File: src/rtl/window_fetcher.sv
// window_fetcher: accepts one window origin per hop handshake, reads the
// SWEEP_X x SWEEP_Y sub-window out of the row-major image buffer and streams
// the pixels in raster order, with window-relative coordinates, downstream.
//
// Handshakes: a transfer happens in a cycle where valid && ready are both 1.
// A producer holds valid (and its payload) until that transfer; the consumer
// may change ready at any time. This applies to hop_* and pix_*.
//
// Reads and pixels in flight are bounded to two. A read is issued only when
// the FIFO entries plus the read in flight, less this cycle's pop, is below
// two, so returning data always has a free FIFO slot.
module window_fetcher #(
   parameter  int IMG_WIDTH  = 41,
   parameter  int IMG_HEIGHT = 50,
   parameter  int SWEEP_X    = 24,
   parameter  int SWEEP_Y    = 24,
   parameter  int PIX_W      = 8,
   localparam int W_X        = $clog2(IMG_WIDTH),
   localparam int W_Y        = $clog2(IMG_HEIGHT),
   localparam int ADDR_W     = $clog2(IMG_WIDTH * IMG_HEIGHT),
   localparam int WX_W       = $clog2(SWEEP_X),
   localparam int WY_W       = $clog2(SWEEP_Y)
) (
   input  logic              clk,
   input  logic              rst,
   input  logic              hop_valid,
   output logic              hop_ready,
   input  logic [W_X-1:0]    x_hop,
   input  logic [W_Y-1:0]    y_hop,
   output logic              mem_rd,
   output logic [ADDR_W-1:0] mem_addr,
   input  logic [PIX_W-1:0]  mem_data,
   output logic              pix_valid,
   input  logic              pix_ready,
   output logic [PIX_W-1:0]  pix_data,
   output logic [WX_W-1:0]   pix_x,
   output logic [WY_W-1:0]   pix_y,
   output logic              pix_last,
   output logic              busy,
   output logic [1:0]        state_dbg
);

   typedef enum logic [1:0] {IDLE = 2'd0, FETCH = 2'd1, DRAIN = 2'd2} state_t;

   localparam int                E_W      = PIX_W + WX_W + WY_W + 1;
   localparam logic [ADDR_W-1:0] IMG_W_A  = ADDR_W'(IMG_WIDTH);
   localparam logic [ADDR_W-1:0] ROW_STEP = ADDR_W'(IMG_WIDTH - SWEEP_X + 1);
   localparam logic [WX_W-1:0]   WX_LAST  = WX_W'(SWEEP_X - 1);
   localparam logic [WY_W-1:0]   WY_LAST  = WY_W'(SWEEP_Y - 1);

   state_t              state;
   logic [ADDR_W-1:0]   rd_addr;
   logic [WX_W-1:0]     wx;
   logic [WY_W-1:0]     wy;

   // tag of the read in flight, aligned with mem_data in the next cycle
   logic                rd_q;
   logic [WX_W-1:0]     rd_wx;
   logic [WY_W-1:0]     rd_wy;
   logic                rd_last;

   // two-entry FIFO, head always in slot0
   logic [E_W-1:0]      slot0, slot1;
   logic [1:0]          count;
   logic [1:0]          count_next;
   logic [1:0]          occ;
   logic                push, pop, issue, issue_last;
   logic                head_last;
   logic [E_W-1:0]      new_entry;

   // handshake, issue and FIFO bookkeeping
   always_comb begin
      hop_ready  = !rst && (state == IDLE);
      pix_valid  = !rst && (count != 2'd0);
      pop        = pix_valid && pix_ready;
      push       = rd_q;
      occ        = count + {1'b0, rd_q};
      issue      = !rst && (state == FETCH) &&
                   ((occ < 2'd2) || ((occ == 2'd2) && pop));
      issue_last = (wx == WX_LAST) && (wy == WY_LAST);
      count_next = count + {1'b0, push} - {1'b0, pop};
      new_entry  = {mem_data, rd_wx, rd_wy, rd_last};
   end

   assign mem_rd    = issue;
   assign mem_addr  = rd_addr;
   assign busy      = (state != IDLE);
   assign state_dbg = state;
   assign {pix_data, pix_x, pix_y, head_last} = slot0;
   assign pix_last  = pix_valid && head_last;

   // window FSM: origin latch, raster read walk, drain to idle
   always_ff @(posedge clk) begin
      if (rst) begin
         state   <= IDLE;
         rd_addr <= '0;
         wx      <= '0;
         wy      <= '0;
         rd_q    <= 1'b0;
         rd_wx   <= '0;
         rd_wy   <= '0;
         rd_last <= 1'b0;
      end else begin
         rd_q    <= issue;
         rd_wx   <= wx;
         rd_wy   <= wy;
         rd_last <= issue_last;
         case (state)
            IDLE: begin
               if (hop_valid) begin
                  rd_addr <= ADDR_W'(y_hop) * IMG_W_A + ADDR_W'(x_hop);
                  wx      <= '0;
                  wy      <= '0;
                  state   <= FETCH;
               end
            end
            FETCH: begin
               if (issue) begin
                  if (wx == WX_LAST) begin
                     wx      <= '0;
                     wy      <= wy + 1'b1;
                     rd_addr <= rd_addr + ROW_STEP;
                  end else begin
                     wx      <= wx + 1'b1;
                     rd_addr <= rd_addr + 1'b1;
                  end
                  if (issue_last) state <= DRAIN;
               end
            end
            DRAIN: begin
               if (!rd_q && (count_next == 2'd0)) state <= IDLE;
            end
            default: state <= IDLE;
         endcase
      end
   end

   // output FIFO: push returning read data, pop on pixel transfer
   always_ff @(posedge clk) begin
      if (rst) begin
         count <= 2'd0;
         slot0 <= '0;
         slot1 <= '0;
      end else begin
         count <= count_next;
         case ({push, pop})
            2'b10: begin
               if (count == 2'd0) slot0 <= new_entry;
               else               slot1 <= new_entry;
            end
            2'b01: slot0 <= slot1;
            2'b11: begin
               if (count == 2'd1) begin
                  slot0 <= new_entry;
               end else begin
                  slot0 <= slot1;
                  slot1 <= new_entry;
               end
            end
            default: ;
         endcase
      end
   end

`ifndef SYNTHESIS
   localparam logic [W_X-1:0] X_MAX = W_X'(IMG_WIDTH - SWEEP_X);
   localparam logic [W_Y-1:0] Y_MAX = W_Y'(IMG_HEIGHT - SWEEP_Y);

   // flag accepted origins whose window would leave the image
   always_ff @(posedge clk) begin
      if (hop_valid && hop_ready)
         assert ((x_hop <= X_MAX) && (y_hop <= Y_MAX))
            else $error("window origin out of range");
   end
`endif

endmodule
File: config.mk
export PLATFORM = ihp-sg13g2
export DESIGN_NAME = window_fetcher
export DESIGN_NICKNAME = d
export VERILOG_FILES = /design/src/rtl/window_fetcher.sv
export SDC_FILE = /design/constraint.sdc
export NUM_CORES = 1
export LEC_CHECK = 0
export ABC_AREA = 1
export BUFFER_PORTS_ARGS = -buffer_cell sg13g2_buf_4
export CAP_MARGIN = 20
export CORE_MARGIN = 25
export CORE_UTILIZATION = 50
export CTS_BUF_LIST = sg13g2_buf_8
export DETAILED_ROUTE_END_ITERATION = 10
export PLACE_DENSITY_LB_ADDON = 0.05
export SLEW_MARGIN = 20
export SYNTH_ARGS = -nofsm -noshare
export SYNTH_HDL_FRONTEND = slang
export SYNTH_SLANG_ARGS = --single-unit
File: constraint.sdc
create_clock -name clk -period 1.73 [get_ports clk]
set_input_delay 0.173 -clock clk [delete_from_list [all_inputs] [get_ports clk]]
set_output_delay 0.173 -clock clk [all_outputs]
set_load 0.02 [all_outputs]
File: ihp-sg13g2_excerpts/config.mk
# Some lines of ihp-sg13g2/config.mk
# A value set with ?= is a default, which the design's own settings replace.
export DONT_USE_CELLS += \
sg13g2_lgcp_1 \
sg13g2_sighold \
sg13g2_slgcp_1 \
sg13g2_dfrbp_2
export MIN_ROUTING_LAYER    ?= Metal2
export MAX_ROUTING_LAYER    ?= Metal5
File: ihp-sg13g2_excerpts/tech.lef
# Some lines of ihp-sg13g2/lef/sg13g2_tech.lef
LAYER Metal2
  TYPE ROUTING ;
  DIRECTION VERTICAL ;
  PITCH 0.48 ;
  WIDTH 0.20 ;
END Metal2
LAYER Metal3
  TYPE ROUTING ;
  DIRECTION HORIZONTAL ;
  PITCH 0.42 ;
  WIDTH 0.20 ;
END Metal3
LAYER Metal4
  TYPE ROUTING ;
  DIRECTION VERTICAL ;
  PITCH 0.48 ;
  WIDTH 0.20 ;
END Metal4
LAYER Metal5
  TYPE ROUTING ;
  DIRECTION HORIZONTAL ;
  PITCH 0.42 ;
  WIDTH 0.20 ;
END Metal5
# Some lines of ihp-sg13g2/lef/sg13g2_stdcell.lef
SITE CoreSite
  CLASS CORE ;
  SIZE 0.48 BY 3.78 ;
END CoreSite
File: ihp-sg13g2_excerpts/setRC.tcl
# Some lines of ihp-sg13g2/setRC.tcl
# kohm/um and pF/um, for estimates until the routed wires are extracted.
set_layer_rc -layer Metal2 -resistance 2.53519E-03 -capacitance 1.69121E-04
set_layer_rc -layer Metal3 -resistance 1.54329E-03 -capacitance 1.82832E-04
set_layer_rc -layer Metal4 -resistance 6.31424E-04 -capacitance 1.66454E-04
set_layer_rc -layer Metal5 -resistance 6.84051E-04 -capacitance 8.57431E-05
set_wire_rc -signal -resistance 2.07259E-03 -capacitance 1.73072E-04
set_wire_rc -clock -resistance 2.48603E-03 -capacitance 1.44812E-04
File: ihp-sg13g2_excerpts/cells.lib
/* Parts of the Liberty data used for synthesis and timing (excerpt, values as in the source).
   Cells: for some kinds of gate, the type with the most instances after synthesis (run 1). Some
   cells of the worst setup path after layout (run 1) are included. Some of that path's arcs have
   their delay table, with only the index points near the path's slews and loads. The other tables
   are samples, cut to their first index points. Other cells, attributes and tables are omitted. */
/* ihp-sg13g2/lib/sg13g2_stdcell_typ_1p20V_25C.lib */
library (sg13g2_stdcell_typ_1p20V_25C) {
  delay_model : table_lookup;
  capacitive_load_unit (1,pf);
  leakage_power_unit : "1pW";
  time_unit : "1ns";
  voltage_unit : "1V";
  input_threshold_pct_fall : 50;
  input_threshold_pct_rise : 50;
  nom_temperature : 25;
  nom_voltage : 1.2;
  output_threshold_pct_fall : 50;
  output_threshold_pct_rise : 50;
  slew_lower_threshold_pct_fall : 20;
  slew_lower_threshold_pct_rise : 20;
  slew_upper_threshold_pct_fall : 80;
  slew_upper_threshold_pct_rise : 80;
  operating_conditions (sg13g2_stdcell_typ_1p20V_25C) {
    process : 1;
    temperature : 25;
    voltage : 1.2;
  }
  power_lut_template (POWER_7x7ds1) {
    variable_1 : input_transition_time;
    variable_2 : total_output_net_capacitance;
  }
  lu_table_template (TIMING_DELAY_7x7ds1) {
    variable_1 : input_net_transition;
    variable_2 : total_output_net_capacitance;
  }
  power_lut_template (passive_POWER_7x1ds1) {
    variable_1 : input_transition_time;
  }
  cell (sg13g2_a21oi_1) {
    area : 9.072;
    cell_leakage_power : 114.477;
    pin (Y) {
      direction : "output";
      function : "!((A1*A2)+B1)";
      max_capacitance : 0.3;
      internal_power () {
        related_pin : "B1";
        rise_power (POWER_7x7ds1) {
          index_1 ("0.0186, 0.0966, 0.174");
          index_2 ("0.001, 0.0234");
          values ( \
            "0.00220478, 0.00264468", \
            "0.00214634, 0.00240001", \
            "0.00229774, 0.00232475" \
          );
        }
      }
    }
    pin (A1) {
      direction : "input";
      capacitance : 0.00301392;
    }
    pin (A2) {
      direction : "input";
      capacitance : 0.00304949;
    }
    pin (B1) {
      direction : "input";
      capacitance : 0.00287829;
    }
  }
  cell (sg13g2_and2_1) {
    area : 9.072;
    pin (X) {
      direction : "output";
      function : "(A*B)";
      max_capacitance : 0.3;
      timing () {
        related_pin : "A";
        timing_sense : positive_unate;
        timing_type : combinational;
        cell_fall (TIMING_DELAY_7x7ds1) {
          index_1 ("0.0186, 0.0966");
          index_2 ("0.001, 0.0234");
          values ( \
            "0.0563805, 0.112298", \
            "0.0899375, 0.147249" \
          );
        }
      }
    }
    pin (A) {
      direction : "input";
      capacitance : 0.00254256;
    }
    pin (B) {
      direction : "input";
      capacitance : 0.00253612;
    }
  }
  cell (sg13g2_buf_2) {
    area : 9.072;
    pin (X) {
      direction : "output";
      function : "A";
      max_capacitance : 0.6;
      timing () {
        related_pin : "A";
        timing_sense : positive_unate;
        timing_type : combinational;
        cell_fall (TIMING_DELAY_7x7ds1) {
          index_1 ("0.0186, 0.0966");
          index_2 ("0.001, 0.0468");
          values ( \
            "0.0610477, 0.122568", \
            "0.0973287, 0.160149" \
          );
        }
      }
    }
    pin (A) {
      direction : "input";
      capacitance : 0.00261926;
    }
  }
  cell (sg13g2_dfrbpq_1) {
    area : 48.9888;
    cell_leakage_power : 510.516;
    pin (Q) {
      direction : "output";
      function : "IQ";
      max_capacitance : 0.3;
      timing () {
        related_pin : "CLK";
        timing_sense : non_unate;
        timing_type : rising_edge;
        cell_rise (TIMING_DELAY_7x7ds1) {
          index_1 ("0.0186, 0.0966");
          index_2 ("0.0234, 0.039");
          values ( \
            "0.221556, 0.264872", \
            "0.259702, 0.303134" \
          );
        }
      }
    }
    pin (CLK) {
      direction : "input";
      capacitance : 0.00276968;
      internal_power () {
        rise_power (passive_POWER_7x1ds1) {
          index_1 ("0.0186, 0.0966");
          values ( \
            "0.0110468, 0.0106605" \
          );
        }
      }
    }
    pin (D) {
      direction : "input";
      capacitance : 0.00141962;
    }
    pin (RESET_B) {
      direction : "input";
      capacitance : 0.00508666;
    }
    ff (IQ,IQN) {
      clear : "RESET_B'";
      clocked_on : "CLK";
      next_state : "D";
    }
  }
  cell (sg13g2_inv_1) {
    area : 5.4432;
    cell_leakage_power : 63.0032;
    pin (Y) {
      direction : "output";
      function : "!(A)";
      max_capacitance : 0.3;
    }
    pin (A) {
      direction : "input";
      capacitance : 0.00286745;
    }
  }
  cell (sg13g2_inv_2) {
    area : 7.2576;
    pin (Y) {
      direction : "output";
      function : "!(A)";
      max_capacitance : 0.6;
      timing () {
        related_pin : "A";
        timing_sense : negative_unate;
        timing_type : combinational;
        cell_rise (TIMING_DELAY_7x7ds1) {
          index_1 ("0.0186, 0.0966");
          index_2 ("0.001, 0.0468, 0.078");
          values ( \
            "0.0178818, 0.0843021, 0.127549", \
            "0.0336635, 0.126716, 0.171697" \
          );
        }
      }
    }
    pin (A) {
      direction : "input";
      capacitance : 0.00567488;
    }
  }
  cell (sg13g2_nand2_2) {
    area : 10.8864;
    pin (Y) {
      direction : "output";
      function : "!(A*B)";
      max_capacitance : 0.6;
      timing () {
        related_pin : "A";
        timing_sense : negative_unate;
        timing_type : combinational;
        cell_fall (TIMING_DELAY_7x7ds1) {
          index_1 ("0.0186, 0.0966");
          index_2 ("0.001, 0.0468");
          values ( \
            "0.027759, 0.128487", \
            "0.0486642, 0.169885" \
          );
        }
      }
    }
    pin (A) {
      direction : "input";
      capacitance : 0.00559162;
    }
    pin (B) {
      direction : "input";
      capacitance : 0.00571313;
    }
  }
  cell (sg13g2_nor2_1) {
    area : 7.2576;
    cell_leakage_power : 82.9235;
    pin (Y) {
      direction : "output";
      function : "!(A+B)";
      max_capacitance : 0.3;
    }
    pin (A) {
      direction : "input";
      capacitance : 0.00304068;
    }
    pin (B) {
      direction : "input";
      capacitance : 0.00291906;
    }
  }
  cell (sg13g2_o21ai_1) {
    area : 9.072;
    cell_leakage_power : 126.64;
    pin (Y) {
      direction : "output";
      function : "!((A1+A2)*B1)";
      max_capacitance : 0.3;
      timing () {
        related_pin : "A1";
        timing_sense : negative_unate;
        timing_type : combinational;
        cell_fall (TIMING_DELAY_7x7ds1) {
          index_1 ("0.0186, 0.0966");
          index_2 ("0.001, 0.0234");
          values ( \
            "0.0463427, 0.141384", \
            "0.0732122, 0.176555" \
          );
        }
      }
    }
    pin (A1) {
      direction : "input";
      capacitance : 0.00337155;
    }
    pin (A2) {
      direction : "input";
      capacitance : 0.0033406;
    }
    pin (B1) {
      direction : "input";
      capacitance : 0.00320963;
    }
  }
}
* After elaboration in Yosys (flattened, before gate mapping) *
Cells that the tools add are included.

storage, ports and cells
  input port bits = 24
  output and inout bits = 37
  flip-flop bits (word level) = 76

cells by class
  order comparisons = 1
  multiplexer cells = 22
  add/subtract/negate cells = 7
  equal/unequal tests = 17
  multiply operators = 1
  reductions and logical operators = 25

operators with widths
  kind                                                                 count
  19-bit 2-to-1 mux                                                    4
  19-bit case mux with 3 select lines                                  1
  19-bit case mux with 2 select lines                                  1
  12-bit 2-to-1 mux                                                    3
  5-bit 2-to-1 mux                                                     5
  12-bit case mux with 2 select lines                                  1
  5-bit case mux with 2 select lines                                   2
  2-bit != test, second input constant                                 7
  12-bit by 1-bit adder with 12-bit output, second input constant      1
  12-bit by 5-bit adder with 12-bit output, second input constant      1
  12-bit by 6-bit adder with 12-bit output                             1
  6-bit by 6-bit multiplier with 12-bit output, second input constant  1
  5-bit by 1-bit adder with 5-bit output, second input constant        2
  5-bit == test, second input constant                                 2
  1-bit logical AND                                                    9
  2-bit == test, second input constant                                 4
  2-bit 2-to-1 mux                                                     4
  4-bit AND reduction                                                  2
  2-bit nonzero test                                                   4
  2-bit by 1-bit == test with 1-bit output, second input constant      3
  2-bit logical NOT                                                    3
  2-bit case mux with 3 select lines                                   1
  3-bit AND reduction                                                  2
  3-bit nonzero test                                                   1
  7 further kinds                                                      8

* Depth between registers and ports, before layout *
Gate-level depths: netlist (run 1).

  depth in word-level cells = 8
  depth in mapped cells = 19
  gate-level depth less buffers = 18

* Worst setup path after synthesis (run 1) *
Ideal clock, no wire load.

  path kind = reg-to-reg
  start point = register count[0]
  end point = register wy[2]
  path buffers = 0
  cell stages (with the launch flop) = 16
  data arrival time = 1417 ps
  library setup time = 129 ps
  path slack = 184 ps
  cells stage by stage = dfrbpq_1 > nor2_1 > nor2_2 > nand2_2 > inv_2 > nand2_2 > and2_1 > nor3_2 > o21ai_1 > nor2_2 > inv_4 > a21oi_2 > inv_2 > nor3_2 > nor2_1 > nor3_1

between the ends
  longest elaborated chain between the ends = 8
  elaborated cells between the ends (all ways) = 11

ends and longest elaborated chain
  what                                  RTL line  RTL
  start: declaration                    64        logic [1:0] count;
  start signal: assignment              145       count <= count_next;
  2-bit nonzero test                    74        pix_valid = !rst && (count != 2'd0);
  1-bit logical AND                     74
  via pix_valid                         33        output logic pix_valid,
  1-bit logical AND                     75        pop = pix_valid && pix_ready;
  1-bit logical AND                     79        ((occ < 2'd2) || ((occ == 2'd2) && pop));
  1-bit logical OR                      79
  1-bit logical AND                     78        issue = !rst && (state == FETCH) &&
  via mem_rd                            30        output logic mem_rd,
  2-bit != test (no source line)        --
  4-bit AND reduction (no source line)  --
  end signal: assignment                121       wy <= wy + 1'b1;
  end: declaration                      54        logic [WY_W-1:0] wy;

The timed path passes the listed nets, and every way through them passes these cells.
A chain may end at the register's enable or synchronous reset.

* Worst setup path after layout (run 1) *
  start point = register count[0]
  end point = register rd_addr[7] (netlist: mem_addr[7])

between the ends
  longest elaborated chain between the ends = 8
  elaborated cells between the ends (all ways) = 11

ends and longest elaborated chain
  what                                                                                            RTL line  RTL
  parallel branches: the longest is 4 deep, another holds 2-bit by 1-bit adder with 2-bit output  --
  1-bit logical OR *                                                                              79
  1-bit logical AND *                                                                             78
  2-bit != test (no source line) *                                                                --
  3-bit AND reduction (no source line) *                                                          --
  end signal: assignment                                                                          111       rd_addr <= ADDR_W'(y_hop) * IMG_W_A + ADDR_W'(x_hop);
  end signal: assignment                                                                          122       rd_addr <= rd_addr + ROW_STEP;
  end signal: assignment                                                                          125       rd_addr <= rd_addr + 1'b1;
  end: declaration                                                                                52        logic [ADDR_W-1:0] rd_addr;

Every way passes the cells marked *.

* Cells and area after synthesis (run 1), for the excerpt's cell types *
instances and area
  cell type         count  area (um^2)
  a21oi_1           91     825.6
  dfrbpq_1          76     3723.1
  inv_1             69     375.6
  nor2_1            68     493.5
  o21ai_1           59     535.2
  nand2_2           14     152.4
  and2_1            4      36.3
  inv_2             4      29.0
  buf_2             2      18.1
  other types (23)  208    2102.8
  all cells         595    8291.7

* Cell delays on the worst setup path of the routed design (run 1) *
With extracted wires. A load is pins plus wire; the timer also models wire resistance, so a delay can differ from the table's value at that load.

start of the path
  path kind = reg-to-reg
  clock arrival at the launching flip-flop = 0.2246 ns

arc by arc
  cell type  pins    edges       input wire delay (ns)  input transition (ns)  output load (pF)  arc delay (ns)
  dfrbpq_1   CLK->Q  rise->rise  0.0000                 0.0293                 0.0235            0.2269
  nor2_2     A->Y    rise->fall  0.0003                 0.1014                 0.0107            0.0687
  nor2_2     A->Y    fall->rise  0.0001                 0.0421                 0.0090            0.0709
  nand2_2    A->Y    rise->fall  0.0000                 0.0544                 0.0147            0.0702
  inv_2      A->Y    fall->rise  0.0001                 0.0589                 0.0154            0.0512
  nand2_2    A->Y    rise->fall  0.0001                 0.0440                 0.0122            0.0608
  and2_1     A->X    fall->fall  0.0002                 0.0606                 0.0123            0.1029
  nor3_2     B->Y    fall->rise  0.0001                 0.0485                 0.0082            0.1068
  o21ai_1    A1->Y   rise->fall  0.0001                 0.0920                 0.0131            0.1270
  nor2_2     A->Y    fall->rise  0.0001                 0.0968                 0.0164            0.1136
  inv_4      A->Y    rise->fall  0.0001                 0.0918                 0.0272            0.0546
  buf_2      A->X    fall->fall  0.0003                 0.0382                 0.0394            0.1213
  buf_1      A->X    fall->fall  0.0010                 0.0728                 0.0159            0.1128
  a21oi_1    B1->Y   fall->rise  0.0001                 0.0583                 0.0047            0.0808
  a21oi_1    A2->Y   rise->fall  0.0000                 0.0715                 0.0041            0.0771

at the end point
  data arrival time = 1.6729 ns
  data required time = 1.8300 ns
  path slack = 0.1571 ns

==> results of run 1 <==
[logic make-up (layout without fill, tap and decap cells)]
family / after synthesis / after routing
and+or+nand+nor: 204 / 204
AOI/OAI and AO/OA: 164 / 164
other: 1 / 76
DFF: 76 / 76
xor gates and xnor gates: 26 / 26
buffers and inverters: 124 / 199
[cell type report]
cell class / count / area [um2] / share of cell area
Sequential cell: 76 / 3720 / 0.372
Multi-Input combinational cell: 394 / 3690 / 0.369
Timing Repair Buffer: 104 / 1210 / 0.121
Tie cell: 76 / 552 / 0.0550
Inverter: 74 / 415 / 0.0415
Clock buffer: 17 / 401 / 0.0400
Clock inverter: 4 / 21.8 / 0.00217
[flip-flops by register name, summed over array words and instances (netlist names)]
register / count
count: 2
rd_wx: 5
slot1: 19
state_dbg: 2
mem_addr: 12
rd_wy: 5
wy: 5
rd_last: 1
wx: 5
slot0: 19
push: 1
[how the worst max path moves through the flow]
stage	from	endpoint	slack, ps
after CTS	count[0]	wx[2]	20
after floorplan	count[0]	wy[2]	180
after detailed placement	count[0]	wx[2]	40
after global routing	count[0]	mem_addr[4]	-4
after global placement	y_hop[2]	mem_addr[10]	130
final	count[0]	mem_addr[7]	160
[power groups by stage]
stage	combinational [mW]	sequential [mW]	clock (mW)
2_1_floorplan	0.616	2.76	0
3_3_place_gp	0.931	2.75	0
3_5_place_dp	0.953	2.76	0
4_1_cts	0.957	2.73	1.21
5_1_grt	1.08	2.75	1.29
6_report	0.959	2.73	1.18
[what timing repair did]
| action | in CTS | in global routing |
|---|---|---|
| setup buffers | 0 | 6 |
| endpoints found under the setup margin | 0 | 18 |
| gates resized for setup | 0 | 5 |
[Yosys cell counts (3+ instances only)]
library cell	instances
a21oi_1	91
a21o_1	6
buf_8	5
dfrbpq_1	76
o21ai_1	59
nand2b_1	5
nand2b_2	4
and2_1	4
nor3_2	4
a221oi_1	4
nand2_2	14
a22oi_1	3
nand3b_1	5
nand2_1	44
inv_2	4
xor2_1	10
buf_1	42
xnor2_1	16
nor2b_1	9
nor2_1	68
inv_1	69
nor3_1	12
nand3_1	20
nor2_2	10
[metal layers]
metal	wire, um	vias to the layer above
Metal4	229	0
Metal3	6390	47
Metal2	7870	1662
Metal5	0	-
Metal1	-	2195
[worst min-delay path, stage by stage]
cell and delay [ps]:
buf_4 60, a21oi_1 60, a21oi_1 50
==> flow_summary.toml, run 1 <==
[power]
netSwitchingFraction = 0.226
p_leak_nw = 421
switching_power_mw = 1.10
p_seq_frac = 0.561
clkPwrFrac = 0.243
p_comb_frac = 0.197
intPower_mw = 3.77
peakVddDrop_mv = 5.99
p_per_area_nw_per_um2 = 487
total_power_mw = 4.88

[global_routing]
use_metal4 = 0
busiest_layer = "Metal2"
grt_max_degree = 17
overflow = 0
grt_pass1_vias = 3992
grtUsagemetal2 = 0.163
grt_pass1_wl_um = 23800
track_usage = 0.0648
grt.metal3_usage = 0.103
antenna_found_initial = 0

[setup_path]
cp_slowest_cell = "dfrbpq_1"
crit_path_max_incr_delay_ps = 230
path_depth = 14
crit_type = "reg -> reg"
rr_endpoint = "mem_addr[7]"
r2r_slack_ps = 160
cp_cell_sequence = "nor2_2, nor2_2, nand2_2, inv_2, nand2_2, and2_1, nor3_2, o21ai_1, nor2_2, inv_4, buf_2, buf_1, a21oi_1, a21oi_1"
worst-path-max-fanout = 8
cp_data_arrival_time_ps = 1670
r2r_start = "count[0]"
r2r_cells = 14
critPathTopFamily = "simple AND/OR/NAND/NOR gates"
crit_required_ps = 1830
critPathBufInv = 4
start_kind = "flip-flop"
critPathCaptureType = "flip-flop"
cp_common_cell = "nor2_2"

[routing]
dr.pass1.iters = 4
wl_per_cell_um = 19.4
dr_total_vias = 3904
via_per_inst = 5.24
ant_nets = 0
wl_um = 14500
drc = 0
first_iter_violations = 181

[finish]
nets = 767
final_core_util = 0.627
area_growth_pct = 20.9
post-route-cell-area_um2 = 10000
final_cell_mix = "a21oi_1 (91), dfrbpq_1 (76), tiehi (76)"
layout_commonest_cell = "a21oi_1"
layout.cells.non_filler = 745
drive_gt1_frac = 0.165
num_antenna_cells = 0
fill_cells = 893

[hold_path]
worstHoldEndpoint = "slot0[11]"
hold_depth = 3
min_path_type = "in -> reg"
min_from = "mem_data[0]"

[sta]
hold_viol_final = 0
period_share = 0.909
drv_fanout = 1
skew_ps = 3.68
hold_slack_ps = 155
setup_ws_ps = 157
max_freq_mhz = 636
slew_headroom = 0.915
worst_pin_slew_ps = 212
fin_crit_ps = 1570
drv_slew = 0
setup_viol = 0
tns_ps = 0

[placed_design]
placed_area_um2 = 9540
gp_congestion = 0.533
placed_cells = 718
pre_cts_ws_ps = 36.6
port_buffers = 60
dpl.hpwl_um = 11700

[clock_tree]
ctsRootBufferMaster = "buf_8"
clock_latency_ps = 220
cts_made_buffers = 17
cts_buffer_depth = 2
cts_tree = "built"
holdBufCountCts = 0
cts.sinks = 76
clk_pin_slew_ps = 30
h-tree-depth = 4

[synth]
synth_xor_area_frac = 0.0455
synth_ff_type = "dfrbpq_1"
synthSimpleGateAreaFrac = 0.214
ys_seq_elements = 76
synthTopCellsByArea = "dfrbpq_1 (45%), a21oi_1 (10%), o21ai_1 (6.5%), nor2_1 (6.0%), inv_1 (4.5%)"
synth_comb_area_leader = "simple AND/OR/NAND/NOR gates"
synthMuxAreaShare = 0
synth_top_area_frac = 0.449
synth_seq_area_share = 0.449
synth_compound_area_frac = 0.186
synth_top_cell_by_area = "dfrbpq_1"
yosys.cell_types.count = 32
avgSynthCellArea_um2 = 13.9
synthesis.area_um2 = 8290
synth-warning-count = 1
syn_inst = 595

[floorplanning]
die_h_um = 179
start_util = 0.519
chipWidth_um = 179
core_area_um2 = 16000
die-area_um2 = 32000
nWellTaps = 0
num_rows = 33
io_pins = 61

[run_status]
status = "complete, but fails checks"
violations = "fanout limit"

[run]
maxCapViolCount = 0
(Power assumes the default switching activity.)
==> run 2: changes to the inputs <==
CORE_UTILIZATION = 40   (was 50)
SETUP_SLACK_MARGIN = 0.3   (was unset)
==> run 2 against run 1 <==
  * Largest power group unchanged
  * Largest cell class is now multi-input gates
  * The run still ends with fanout limit unresolved
  * Highest routed layer is now Metal5
  * Clock power rose by 7%
  * Total power rose by 5.7%
  * Sequential cell count did not move
==> flow_summary.toml, run 2 (synthesis results as in run 1) <==
[finish]
final_cell_mix = "buf_1 (98), a21oi_1 (82), inv_1 (81)"
nets = 842
drive_gt1_frac = 0.223
layout_commonest_cell = "buf_1"
post-route-cell-area_um2 = 11000
num_antenna_cells = 0
layout.cells.non_filler = 831
final_core_util = 0.547
area_growth_pct = 32.4

[power]
p_per_area_nw_per_um2 = 469
peakVddDrop_mv = 5.81
p_leak_nw = 626

[setup_path]
crit_type = "reg -> reg"
worst-path-max-fanout = 7
cp_slowest_cell = "dfrbpq_2"
cp_cell_sequence = "buf_1, xnor2_1, nand2_2, and2_2, nor3_2, o21ai_1, buf_1, nor2_2, inv_4, buf_4, nor2_2, inv_2, nor2_2, inv_1, a21oi_1"
critPathBufInv = 6
cp_common_cell = "nor2_2"
path_depth = 15
r2r_cells = 15
crit_path_max_incr_delay_ps = 190
rr_endpoint = "wx[3]"
cp_data_arrival_time_ps = 1670
r2r_start = "count[0]"
worstSetupStartpoint = "count[0]"
crit_required_ps = 1830
critPathCaptureType = "flip-flop"
critPathTopFamily = "simple AND/OR/NAND/NOR gates"
endpoint = "wx[3]"
start_kind = "flip-flop"
r2r_slack_ps = 160

[sta]
tns_ps = 0
rsz0062_at_grt = "yes"
drv_slew = 0
setup_viol = 0
hold_viol_final = 0
slew_headroom = 0.897
drv_fanout = 1
skew_ps = 5.38
worst_pin_slew_ps = 258
period_share = 0.906
fin_crit_ps = 1570
setup_ws_ps = 162
max_freq_mhz = 638

[run_status]
status = "complete, but fails checks"
violations = "fanout limit"

[routing]
dr_total_vias = 4243
dr.pass1.iters = 5
ant_nets = 0
wl_um = 16500
wl_per_cell_um = 19.9
drc = 0
first_iter_violations = 192
via_per_inst = 5.11

[clock_tree]
cts_tree = "built"
clock_latency_ps = 230
clk_pin_slew_ps = 30
h-tree-depth = 4
ctsRootBufferMaster = "buf_8"
cts_buffer_depth = 2
holdBufCountCts = 0
cts_made_buffers = 17
cts.sinks = 76

[run]
maxCapViolCount = 0

[placed_design]
dpl.hpwl_um = 12200
placed_cells = 720
gp_congestion = 0.495
placed_area_um2 = 9560
port_buffers = 60
pre_cts_ws_ps = 73.0

[global_routing]
overflow = 0
antenna_found_initial = 0
grt_pass1_wl_um = 26100
grt_max_degree = 17
grt_pass1_vias = 4282
track_usage = 0.0604

[floorplanning]
die-area_um2 = 37600
die_h_um = 194
chipWidth_um = 194
nWellTaps = 0
num_rows = 37
io_pins = 61
core_area_um2 = 20100
start_util = 0.413

[hold_path]
min_path_type = "in -> reg"
hold_depth = 2
## run 2: worst reg2reg max path, delay by kind of cell, from the launching register on
family                 cells  stage delay (ps)
AO/OA/AOI/OAI              2              160
AND/OR/NAND/NOR            6              540
buffers and inverters      6              440
flip-flops                 1              190
XOR/XNOR                   1              120
## run 2: layout make-up
class                           count  area, um2
Inverter                           74        425
Clock inverter                     15       81.6
Clock buffer                       17        401
Sequential cell                    76       3730
Fill cell                        1164       9090
Tie cell                           76        552
Multi-Input combinational cell    394       3870
Timing Repair Buffer              179       1920
## run 2: how the worst min path moves through the flow
stage                     startpoint      endpoint
after global routing             rst  mem_addr[11]
after global placement         wy[2]      rd_wy[2]
after detailed placement       wy[2]      rd_wy[2]
after floorplan                wy[2]      rd_wy[2]
after CTS                        rst  mem_addr[11]
final                            rst  mem_addr[11]
## run 2: repair_timing
item,CTS,global route
hold endpoints to repair,0,0
gates resized for setup,17,57
pin swaps,14,44
cloned,0,0
setup buffers,47,32
setup endpoints to repair,17,42
## run 2: metal layers
metal | vias up | track usage | routed length [um]
Metal5 | - | 0 | 28
Metal1 | 2363 | - | -
Metal4 | 5 | 0 | 250
Metal3 | 57 | 0.0963 | 7090
Metal2 | 1818 | 0.151 | 9160
## run 2: power by group
part / internal, mW / switching [mW]
sequential: 2.65 / 0.0852
clock: 0.741 / 0.514
combinational: 0.533 / 0.628
total: 3.92 / 1.23
## run 2: metrics by stage
step	total power, mW	hold slack, ps
floorplan	3.38	260
global placement	3.70	276
detailed placement	3.72	277
CTS	5.07	96.0
global route	5.41	93.2
finish	5.15	114
==> run 3: changes to the inputs <==
CORE_UTILIZATION = 35   (was 40)
==> run 3 against run 2 <==
  * The run still ends with fanout limit unresolved
  * Non-clock buffer count up 1
  * Global-route usage down 0.55 points
  * Count of clock-buffer cells in the layout unchanged
  * Sequential cell count unchanged
  * Core utilization down 7.2 points
  * Critical path depth up 4
  * Total power down 0.52%
  * Sequential power about the same
  * Fmax down 2.5%
  * Combinational power about the same
  * Register-to-register slack worse by 40 ps
==> flow_summary.toml, run 3 (synthesis results as in run 1) <==
[sta]
skew_ps = 4.35
setup_viol = 0
rsz0062_at_grt = "yes"
tns_ps = 0
max_freq_mhz = 622
drv_slew = 0
period_share = 0.929
worst_pin_slew_ps = 255
drv_fanout = 1
slew_headroom = 0.898
fin_crit_ps = 1610
hold_viol_final = 0

[placed_design]
dpl.hpwl_um = 12600
gp_congestion = 0.508
placed_area_um2 = 9580
port_buffers = 60

[routing]
dr.pass1.iters = 4
drc = 0
dr_total_vias = 4221
wl_um = 16700
via_per_inst = 5.08
wl_per_cell_um = 20.1
first_iter_violations = 165
ant_nets = 0

[clock_tree]
cts.sinks = 76
clock_latency_ps = 230
ctsRootBufferMaster = "buf_8"
cts_buffer_depth = 2
cts_tree = "built"
cts_made_buffers = 17
h-tree-depth = 4
clk_pin_slew_ps = 30

[power]
intPower_mw = 3.92
p_comb_frac = 0.224
netSwitchingFraction = 0.236
clkPwrFrac = 0.241
p_seq_frac = 0.535
p_leak_nw = 811
peakVddDrop_mv = 3.19
switching_power_mw = 1.21
p_per_area_nw_per_um2 = 467

[floorplanning]
num_rows = 40
die-area_um2 = 41600
core_area_um2 = 23200
chipWidth_um = 204
nWellTaps = 0
start_util = 0.358
io_pins = 61
die_h_um = 204

[global_routing]
overflow = 0
use_metal4 = 0
grt_pass1_vias = 4293
antenna_found_initial = 0
grt.metal3_usage = 0.0882
grt_max_degree = 17
grtUsagemetal2 = 0.136
busiest_layer = "Metal2"
grt_pass1_wl_um = 26700
track_usage = 0.0549

[setup_path]
crit_type = "reg -> reg"
r2r_slack_ps = 120
r2r_start = "count[0]"
critPathCaptureType = "flip-flop"
crit_required_ps = 1830
start_kind = "flip-flop"
worst-path-max-fanout = 3
r2r_cells = 19
rr_endpoint = "push"
cp_data_arrival_time_ps = 1710

[finish]
drive_gt1_frac = 0.213
fill_cells = 1441
area_growth_pct = 32.5
final_cell_mix = "buf_1 (102), a21oi_1 (83), inv_1 (82)"
num_antenna_cells = 0
post-route-cell-area_um2 = 11000
final_core_util = 0.475
nets = 843
layout_commonest_cell = "buf_1"

[hold_path]
hold_depth = 3
min_path_type = "in -> reg"
worstHoldEndpoint = "slot0[12]"
min_from = "mem_data[1]"

[run_status]
status = "complete, but fails checks"
violations = "fanout limit"

[run]
maxCapViolCount = 0
[run 3: changes by cell type in the layout (fill, tap and decap cells not counted), sizes merged]
cell,change
inv,-1
buf,+1
[run 3: stage by stage]
step                hold slack [ps]  std cells  power (mW)  setup WS (ps)
global placement                277        722        3.71            107
floorplan                       260        670        3.38            200
CTS                             127        796        5.05            290
global route                    128        831        5.38           62.5
finish                          149        831        5.13            122
detailed placement              275        722        3.72           65.5
[run 3: what timing repair did]
action	in CTS	in global routing
gates cloned	0	0
hold buffers	0	0
gates resized for setup	16	58
pin swaps	15	43
setup buffers	43	35
setup endpoints to repair	17	52
[run 3: cell type report]
cell class	count	area (um2)	share of cell area
inverter	74	425	0.0386
sequential	76	3730	0.340
tie	76	552	0.0502
timing repair buffer	180	1940	0.177
clock inverter	14	76.2	0.00694
clock buffer	17	401	0.0365
multi-input combinational	394	3860	0.351
[run 3: worst max path at each step]
stage                  start  slack [ps]           end  cells after the start
floorplan                rst         200         wy[1]                     15
global placement    y_hop[2]         110  mem_addr[11]                     14
detailed placement  y_hop[2]          70  mem_addr[11]                     17
CTS                 count[1]         290         wy[4]                     15
global route        count[0]          60          push                     19
finish              count[0]         120          push                     19
[run 3: layer usage]
layer,wire length (um),part of all wire
Metal3,7340,0.44
Metal2,9080,0.54
Metal5,8,0.00048
Metal4,290,0.017
[run 3: critical path, cell delays in order, from the launching register on]
cell      delay, ps
dfrbpq_2        190
nor2_2           50
nor2_2           70
nand2_2          80
inv_4            40
nand2_2          50
and2_2          110
buf_1            70
buf_1            60
buf_1            60
buf_2            70
buf_2            70
buf_1            60
buf_1            60
buf_1            70
buf_2            70
buf_1            70
buf_1            80
buf_2            80
nor3_2           60
[run 3: power groups by stage]
stage               Clock, mW  Sequential (mW)  Combinational (mW)
finish                   1.24             2.74                1.15
global route             1.34             2.76                1.28
CTS                      1.28             2.74                1.03
detailed placement          0             2.76               0.959
global placement            0             2.76               0.948
floorplan                   0             2.76               0.620
